**src/rtl/coherence_bus_ctrl.sv**
```systemverilog
// rtl/coherence_bus_ctrl.sv - shared RAM port sequencer with MSI snoop control for two cores
// Optional ARB_RR_EN: round-robin tie-break between cores; otherwise core0 always wins ties.
module coherence_bus_ctrl #(
   parameter int CPUS = 2,
   parameter int AW   = 32
) (
   input  logic                    CLK,
   input  logic                    RST,
   input  logic [CPUS-1:0]         iREN,
   input  logic [CPUS-1:0][AW-1:0] iaddr,
   output logic [CPUS-1:0]         iwait,
   output logic [CPUS-1:0][AW-1:0] iload,
   input  logic [CPUS-1:0]         dREN,
   input  logic [CPUS-1:0]         dWEN,
   input  logic [CPUS-1:0][AW-1:0] daddr,
   input  logic [CPUS-1:0][AW-1:0] dstore,
   output logic [CPUS-1:0]         dwait,
   output logic [CPUS-1:0][AW-1:0] dload,
   input  logic [CPUS-1:0]         cctrans,
   input  logic [CPUS-1:0]         ccwrite,
   output logic [CPUS-1:0]         ccwait,
   output logic [CPUS-1:0]         ccinv,
   output logic [CPUS-1:0][AW-1:0] ccsnoopaddr,
   output logic                    ramREN,
   output logic                    ramWEN,
   output logic [AW-1:0]           ramaddr,
   output logic [AW-1:0]           ramstore,
   input  logic [AW-1:0]           ramload,
   input  logic                    ramready
);

   typedef enum logic [2:0] {
      S_IDLE, S_WB, S_SNOOP, S_RESP, S_MEM, S_C2C, S_IFETCH
   } state_t;

   state_t state_q, state_d;
   logic   req_q, req_d;
   logic   word_q, word_d;
   logic   resp_q, resp_d;
   logic   oth;
   logic   abort;
   logic   tie_pick;
   logic   win;
   logic [CPUS-1:0] wb_v, coh_v, sel_v;

   assign oth   = ~req_q;
   assign abort = ~(dREN[req_q] & cctrans[req_q]);

   // Flush writes (dWEN with cctrans) ride the plain writeback path.
   assign wb_v  = dWEN;
   assign coh_v = cctrans & dREN & ~dWEN;
   assign sel_v = (|wb_v) ? wb_v : ((|coh_v) ? coh_v : iREN);

`ifdef ARB_RR_EN
   logic last_q, last_d;
   assign tie_pick = ~last_q;
`else
   assign tie_pick = 1'b0;
`endif

   assign win = (sel_v == 2'b11) ? tie_pick : sel_v[1];

   always_ff @(posedge CLK) begin
      if (RST) begin
         state_q <= S_IDLE;
         req_q   <= 1'b0;
         word_q  <= 1'b0;
         resp_q  <= 1'b0;
`ifdef ARB_RR_EN
         last_q  <= 1'b1;
`endif
      end else begin
         state_q <= state_d;
         req_q   <= req_d;
         word_q  <= word_d;
         resp_q  <= resp_d;
`ifdef ARB_RR_EN
         last_q  <= last_d;
`endif
      end
   end

   always_comb begin
      state_d = state_q;
      req_d   = req_q;
      word_d  = word_q;
      resp_d  = resp_q;
`ifdef ARB_RR_EN
      last_d  = last_q;
`endif
      case (state_q)
         S_IDLE: begin
            word_d = 1'b0;
            resp_d = 1'b0;
            if (|sel_v) begin
               req_d = win;
`ifdef ARB_RR_EN
               last_d = win;
`endif
               if (|wb_v)       state_d = S_WB;
               else if (|coh_v) state_d = S_SNOOP;
               else             state_d = S_IFETCH;
            end
         end
         S_WB, S_IFETCH: if (ramready) state_d = S_IDLE;
         S_SNOOP: state_d = S_RESP;
         // The snooped cache needs one cycle to match before its dirty flag is valid.
         S_RESP: begin
            if (!resp_q) resp_d  = 1'b1;
            else         state_d = ccwrite[oth] ? S_C2C : S_MEM;
         end
         S_MEM: begin
            if (abort) state_d = S_IDLE;
            else if (ramready) begin
               word_d = 1'b1;
               if (word_q) state_d = S_IDLE;
            end
         end
         S_C2C: begin
            if (ramready) begin
               word_d = 1'b1;
               if (word_q) state_d = S_IDLE;
            end
         end
         default: state_d = S_IDLE;
      endcase
   end

   always_comb begin
      iwait       = '1;
      iload       = '0;
      dwait       = '1;
      dload       = '0;
      ccwait      = '0;
      ccinv       = '0;
      ccsnoopaddr = '0;
      ramREN      = 1'b0;
      ramWEN      = 1'b0;
      ramaddr     = '0;
      ramstore    = '0;
      if (!RST) begin
         case (state_q)
            S_WB: begin
               ramWEN       = 1'b1;
               ramaddr      = daddr[req_q];
               ramstore     = dstore[req_q];
               dwait[req_q] = ~ramready;
            end
            S_SNOOP, S_RESP: begin
               ccwait[oth]      = 1'b1;
               ccsnoopaddr[oth] = daddr[req_q];
               ccinv[oth]       = ccwrite[req_q];
            end
            S_MEM: begin
               ccwait[oth]      = 1'b1;
               ccsnoopaddr[oth] = daddr[req_q];
               if (!abort) begin
                  ramREN       = 1'b1;
                  ramaddr      = daddr[req_q];
                  dload[req_q] = ramload;
                  dwait[req_q] = ~ramready;
               end
            end
            S_C2C: begin
               ccwait[oth]      = 1'b1;
               ccsnoopaddr[oth] = daddr[req_q];
               ramWEN           = 1'b1;
               ramaddr          = daddr[oth];
               ramstore         = dstore[oth];
               dload[req_q]     = dstore[oth];
               dwait[req_q]     = ~ramready;
               dwait[oth]       = ~ramready;
            end
            S_IFETCH: begin
               ramREN       = 1'b1;
               ramaddr      = iaddr[req_q];
               iload[req_q] = ramload;
               iwait[req_q] = ~ramready;
            end
            default: ;
         endcase
      end
   end

endmodule

```
**config.mk**
```make
export PLATFORM = ihp-sg13g2
export DESIGN_NAME = coherence_bus_ctrl
export DESIGN_NICKNAME = d
export VERILOG_FILES = /design/src/rtl/coherence_bus_ctrl.sv
export SDC_FILE = /design/constraint.sdc
export NUM_CORES = 1
export LEC_CHECK = 0
export ABC_AREA = 1
export CORE_AREA = 20 20 153 156
export DETAILED_ROUTE_END_ITERATION = 8
export DIE_AREA = 0 0 173 176
export DONT_BUFFER_PORTS = 1
export GPL_TIMING_DRIVEN = 1
export PLACE_DENSITY_LB_ADDON = 0.25
export RECOVER_POWER = 50
export SETUP_SLACK_MARGIN = 0.2
export SLEW_MARGIN = 10
export SYNTH_ARGS = -nofsm -noshare
export SYNTH_HDL_FRONTEND = slang
export SYNTH_SLANG_ARGS = --single-unit
```
**constraint.sdc**
```tcl
create_clock -name CLK -period 1.5 [get_ports CLK]
set_clock_uncertainty 0.1 [all_clocks]
set_input_delay 0.3 -clock CLK [delete_from_list [all_inputs] [get_ports CLK]]
set_output_delay 0.3 -clock CLK [all_outputs]
set_load 0.05 [all_outputs]
```
==> impl_results.md, run 1 <==
* Run status: stopped before the end
* Buffers on Ports at 0
* Die span in x at around 170 µm
* YS warnings at 1
* Seq/Total Area, Yosys at about 3.4%
* Post-synth top area cell: nand2_1
* Last stage: detailed placement
* Err: [ERROR DPL-0033] detailed placement checks failed during check placement.
* Synth area leaders: nand2_1, nor2_1, o21ai_1, nand3_1, a22oi_1
* Rows at 35
* Synthesized area per cell at slightly below 9 µm²
* Ports at between 500 and 600
* Top post-synthesis cells by count: nand2_1, nor2_1, o21ai_1
* Initial Util at approximately 49%
* Yosys top cell area share at 21.3%
* Main synth FF type: dfrbpq_1
* Synth Cell Area at approximately 8600 µm²
* Dpl hpwl at approximately 52,000 µm
* Count leader, synth: nand2_1
* Synth Register Bits at 6
* DIE HEIGHT at around 180 µm
* Unique masters post-synth at 25
* Cells after Synth at between 900 and 1,000
* RD Place Congestion at 0.752
==> per-stage QoR <==
step              TNS [ps]  hold slack (ps)
global placement     -8570              178
floorplan           -17450              164
==> kinds of logic after synthesis <==
kind of cell | after synthesis | share of synthesized area, %
buffers and inverters | 148 | 15.5
DFF | 6 | 3.43
and+or+nand+nor | 603 | 57.3
other | 1 | 0.0847
AOI/OAI and AO/OA | 213 | 23.7
==> run 2, diff against run 1 <==
Settings changed: CORE_AREA 20 20 153 156 to unset, CORE_MARGIN set to 20, CORE_UTILIZATION set to 40, DIE_AREA 0 0 173 176 to unset, PLACE_DENSITY_LB_ADDON 0.25 to 0.15, SETUP_SLACK_MARGIN 0.2 to unset.
==> run 2 against run 1 <==
Effect of this change:
- the flow now finishes, with violations (negative setup slack)
- synthesized cell count unchanged
- synthesized area stayed put
==> impl_results.md, run 2 <==
* YS warnings at 1 (unchanged)
* Run status: finished with violations
* Most frequent cells in the layout: buf_8, nand2_1, buf_1
* Worst hold slack at about 150 ps
* Via count at 10,600
* DP Cell Count at 1,379
* Startpoint type of the worst setup path: flop
* Layout cell share with drive strength beyond 1 at between 40 and 50%
* Worst Hold Depth at 1
* Drt initial violations at roughly 1,500
* Relative slew slack at approximately nine tenths
* Nets@finish at 1,676
* Max incr delay on CP at 200 ps
* CTS tree: built
* Rows at 38 (+8.6%)
* Htree depth at 1
* Total grt overflow at 0
* Final hold vios at 0
* Metal3 WL at 26,300 µm
* DR vias/cell at 7.39
* Avg WL per Cell at ~46 µm
* Ports at 503 (unchanged)
* PD cells at roughly 350 nW/µm²
* CTS root buf: buf_8
* TritonRoute pass-1 iters at 5
* Crit path capture type: output port
* Setup ws final at -277 ps
* Most common cell after layout, fill and taps aside: buf_8
* Initial antenna violation count at 0
* Synth area leaders: nand2_1, nor2_1, o21ai_1, nand3_1, a22oi_1
* RSZ-0062 raised after global routing: yes
* Peak supply drop at ~17 mV
* Post-synth top area cell: nand2_1
* Cells after Synth at 971 (unchanged)
* Synth Cell Area at 8570 µm² (unchanged)
* Power, Total at 0.00686 W
* Tmin final at ~1800 ps
* Worst-Margin Slew at 248 ps
* DIE HEIGHT at 186 µm (+5.9%)
* CTS buffer count at 3
* Top post-synthesis cells by count: nand2_1, nor2_1, o21ai_1
* Number of flip-flops in the largest register at 3
* Max-fanout violation count at 0
* Synth Register Bits at 6 (unchanged)
* Slew Limit Fails at 0
* Count leader, synth: nand2_1
* Unique masters post-synth at 25 (unchanged)
* Yosys top cell area share at 21.3% (unchanged)
* Failing checks: negative setup slack
* Synthesized area per cell at 8.83 µm² (unchanged)
* Crit Path Class: flop to output port
* Routed WL at between 60,000 and 70,000 µm
* Die span in x at 186 µm (+7.7%)
* Final Instance Count excl. Fillers at about 1,400
* Critical Path AT at 1380 ps
* CP required at ~1100 ps
* Tap cells at 0
* Fmax at 563 MHz
* Synth-to-layout area growth at 128%
* Metal2 wire length at ~26,000 µm
* # DRC at 0
* All-Layer GR Usage at 19.5%
* ANT cells at 0
* Worst skew pair latency at 120 ps
* Metal4 wire len at about 13,000 µm
* Dpl hpwl at 42,800 µm (-18%)
* Worst min path class: primary input to flop
* Clk slew on worst S/H paths at 20 ps
* Worst-case clock buffer depth at 2
* Max-Cap Viols at 0
* First-pass GRT wire length at roughly 74,000 µm
* Maximum fanout along the worst path at 8
* Final setup vio count at 256
* Core area at roughly 21,000 µm²
* Seq/Total Area, Yosys at 3.43% (unchanged)
* Part of the cycle the worst path needs at 118%
* Worst path most repeated cell: buf_16
* Main synth FF type: dfrbpq_1
* RD Place Congestion at 0.694 (-7.7%)
* Worst-path cell chain: inv_4 > nand2_2 > nor2_2 > buf_8 > buf_16 > buf_16 > buf_16 > nand3_1 > and2_1 > o21ai_1 > buf_8
* Die area at roughly 35,000 µm²
* ANT nets after route at 0
* R2r worst-path depth at 11
* TritonCTS Sinks at 6
* Vias in the first global route at between 8,000 and 9,000
* Buffers on Ports at 0 (unchanged)
* Initial Util at 40.9% (-8.0 points)
* Largest net degree at the start of global routing at 65
* Leakage power at 474 nW
* Biggest register: state_q
* Crit-path slowest cell: dfrbpq_2
-- run 2: cell counts after synthesis --
No cell type changed its count.
-- run 2: final cells by class --
class | count | area [µm²]
clock buffer | 3 | 70.8
fill | 429 | 1400
tie | 6 | 43.5
inverter | 59 | 396
multi-input combinational | 816 | 7750
timing repair buffer | 547 | 11000
sequential | 6 | 301
-- run 2: power breakdown --
group | switching [W] | internal [W]
combinational | 0.00350 | 0.00283
sequential | 0.0000377 | 0.000292
clock | 0.0000455 | 0.000146
total | 0.00358 | 0.00327
-- run 2: cells by family after synthesis --
group	Yosys count	share of synthesized area, %
and+or+nand+nor	603	57.3
AOI/OAI and AO/OA	213	23.7
buffers and inverters	148	15.5
DFF	6	3.43
other	1	0.0847
-- run 2: critical path, delay by kind of cell, from the launching register on --
family | cells | cell delay (ps)
compound gates | 1 | 90
simple gates | 4 | 440
buf+inv | 6 | 510
flops | 1 | 200
-- run 2: path summary, 6_finish.rpt --
check | start | end | slack [ps]
worst max register to register | state_q[1] | state_q[2] | 0
worst min-delay path | RST | resp_q | 150
worst min register to register | resp_q | resp_q | 210
worst max-delay path | state_q[1] | ramstore[17] | -280
-- run 2: through the flow --
step                      utilization [%]  TNS, ps  setup WS, ps  instance area [µm²]
final                                93.3   -34200          -277                19600
after global routing                 93.3   -50810          -337                19600
after CTS                            85.6   -15790          -168                17900
after detailed placement             78.7   -12900          -195                16500
after global placement               78.7   -11770          -142                16500
after floorplan                         -   -14970          -196                 9300
-- run 2: metal layers --
metal	GRT usage [%]	part of all wire (%)
Metal5	0.308	1.4
Metal2	47.2	39
Metal3	29.8	40
Metal4	3.03	19
-- run 2: what timing repair did --
item | CTS | global route
setup buffers | 27 | 39
endpoints found under the hold margin | 0 | 0
gates resized for setup | 163 | 182
hold buffers | 0 | 0
setup endpoints to repair | 263 | 264
pin swaps | 66 | 102
(Power assumes the default switching activity.)
==> run 3, diff against run 2 <==
Settings changed: CORE_MARGIN 20 to 30.
==> run 3 against run 2 <==
Effect of this change:
- the run still ends with negative setup slack unresolved
- cell area shrank 6.1%
- critical path depth shrank 1
- count of clock-buffer cells in the layout is the same
- critical path type unchanged
==> impl_results.md, run 3 (synthesis gave the netlist of run 2 again) <==
* Final setup vio count at 263 (+2.7%)
* Buffers on Ports at 0 (unchanged)
* Relative slew slack at 89.5% (-0.56 points)
* Slew Limit Fails at 0 (unchanged)
* Via count at 9,826 (-7.5%)
* RR Startpoint: state_q[1]
* Nets@finish at 1,648 (-1.7%)
* Global route hottest layer: Metal2
* RD Place Congestion at 0.687 (-1.1%)
* Net Sw Power at 0.00342 W (-4.4%)
* All-Layer GR Usage at 15.8% (-3.7 points)
* Synth-to-layout area growth at 114%
* R2r worst-path depth at 11 (unchanged)
* Metal2 Usage GRT at 36.6% (-11 points)
* Die area at 42,600 µm² (+23%)
* Internal power at 0.00310 W (-5.3%)
* Number of flip-flops in the largest register at 3 (unchanged)
* Routed WL at 61,800 µm (-5.6%)
* Setup TNS at -31,870 ps (+2330 ps)
* PD cells at 355 nW/µm² (+1.3%)
* Max-Cap Viols at 0 (unchanged)
* Worst path most repeated cell: nand2_2
* Fmax at 571 MHz (+1.5%)
* CTS tree: built
* Final hold vios at 0 (unchanged)
* Core area at 21,000 µm² (unchanged)
* Clock Power Share at 3.1% (+0.3 points)
* ANT nets after route at 0 (unchanged)
* DIE HEIGHT at 206 µm (+11%)
* Initial antenna violation count at 0 (unchanged)
* Total grt overflow at 0 (unchanged)
* Layout cell share with drive strength beyond 1 at 45.0% (-2.6 points)
* Avg WL per Cell at 43.9 µm (-3.7%)
* Comb power frac at 91.9% (-0.5 points)
* Max incr delay on CP at 210 ps (about the same)
* Hold_sp: RST
* Peak supply drop at 8.19 mV (-52%)
* Largest net degree at the start of global routing at 65 (unchanged)
* CTS buffer count at 3 (unchanged)
* Startpoint type of the worst setup path: flop
* Final core occ at 87.6% (-5.7 points)
* CP required at 1100 ps (about the same)
* Part of the cycle the worst path needs at 117% (-1.8 points)
* Biggest register: state_q
* Critical Path AT at 1350 ps (-30 ps)
* Worst R2R Setup Slack at -10 ps (about the same)
* Most frequent cells in the layout: buf_8, nand2_1, buf_1
* Sw Share at 52.5% (+0.23 points)
* Leakage power at 498 nW (+5.1%)
* Worst min path class: primary input to flop
* Worst-path cell chain: inv_4 > nand2_2 > nor2_2 > buf_8 > nand2_2 > inv_4 > buf_4 > nand2_2 > o21ai_1 > buf_8
* Failing checks: negative setup slack
* Worst-Margin Slew at 262 ps (+14.1 ps)
* Reg power frac at 5.0% (+0.2 points)
* Worst-case clock buffer depth at 2 (unchanged)
* Most common cell after layout, fill and taps aside: buf_8
* Worst skew pair latency at 120 ps (about the same)
* Worst reg2reg path endpoint: state_q[2]
* Dpl hpwl at 47,400 µm (+11%)
* Worst Hold Depth at 1 (unchanged)
* GR Util Metal3 at 26.6% (-3.2 points)
* GR Layer Usage Metal4 at 1.18% (-1.9 points)
* TritonRoute pass-1 iters at 5 (unchanged)
* Crit Path Class: flop to output port
* Tmin final at 1750 ps (-26.9 ps)
* ANT cells at 0 (unchanged)
* Vias in the first global route at 8,333 (-3.7%)
* Rows at 38 (unchanged)
* Drt initial violations at 1,436 (-5.8%)
* Crit-path slowest cell: dfrbpq_2
* # DRC at 0 (unchanged)
* RSZ-0062 raised after global routing: yes
* Worst hold slack at 147 ps (+1.95 ps)
* DP Worst Slack at -145 ps (+49.7 ps)
* Placed Instance Area at 16,400 µm² (-0.60%)
* Clk slew on worst S/H paths at 20 ps (about the same)
* TritonCTS Sinks at 6 (unchanged)
* Post-route cell area at 18,400 µm² (-6.1%)
* Max-fanout violation count at 0 (unchanged)
* Maximum fanout along the worst path at 6 (-2)
* Setup ws final at -250 ps (+26.9 ps)
* Initial Util at 40.9% (unchanged)
* Htree depth at 1 (unchanged)
* First-pass GRT wire length at 72,700 µm (-1.6%)
* Crit path capture type: output port
* Tap cells at 0 (unchanged)
* Hold EP: word_q
* DR vias/cell at 6.97 (-5.6%)
* Run status: finished with violations
* Die span in x at 206 µm (+11%)
* Ports at 503 (unchanged)
* CTS root buf: buf_8
## run 3: cell types whose count changed in the layout (fill, tap and decap cells not counted), moves of 9 or more
cell / change
buf_16: -19
buf_4: +15
buf_8: -17
nand2_1: +9
nand2_2: -9
nor2_1: +20
nor2_2: -20
## run 3: worst max-delay path by stage
stage / end / startpoint / slack (ps)
after global routing: dload[43] / state_q[1] / -310
after detailed placement: ramaddr[11] / state_q[1] / -150
after global placement: ramaddr[11] / state_q[1] / -130
final: dload[43] / state_q[1] / -250
after floorplan: ramaddr[10] / dREN[0] / -200
after CTS: dload[43] / state_q[1] / -160
## run 3: area by class of cell
class,instances,area [µm²]
clock buffers,3,70.8
fillers,603,2590
inverters,59,376
multi-input cells,816,7670
flip-flops and latches,6,301
tie cells,6,43.5
repair buffers,519,9900
## run 3: stage by stage
stage          instances  total power, W
6_report            1409         0.00652
2_1_floorplan        976         0.00334
5_1_grt             1409         0.00676
4_1_cts             1378         0.00581
3_3_place_gp        1366         0.00520
3_5_place_dp        1366         0.00531
## run 3: power by group through the flow
stage          clock (W)  sequential [W]  combinational [W]
2_1_floorplan          0        0.000301            0.00304
3_3_place_gp           0        0.000317            0.00488
5_1_grt         0.000216        0.000331            0.00621
6_report        0.000203        0.000328            0.00599
4_1_cts         0.000199        0.000323            0.00528
3_5_place_dp           0        0.000319            0.00499
## run 3: worst max-delay path, delay by kind of cell (launching register included)
family          cells  cell delay [ps]
compound gates      1              200
buf+inv             5              460
flops               1              210
simple gates        4              340
## run 3: timing repair
item / CTS / global route
pin swaps: 28 / 79
setup buffers: 9 / 35
endpoints found under the setup margin: 260 / 262
hold buffers: 0 / 0
resized for setup: 92 / 146
## run 3: metal layers
layer / routed length (µm) / vias to the layer above
Metal3: 27200 / 1083
Metal4: 6700 / 50
Metal1: - / 4050
Metal5: 452 / -
Metal2: 27500 / 4643
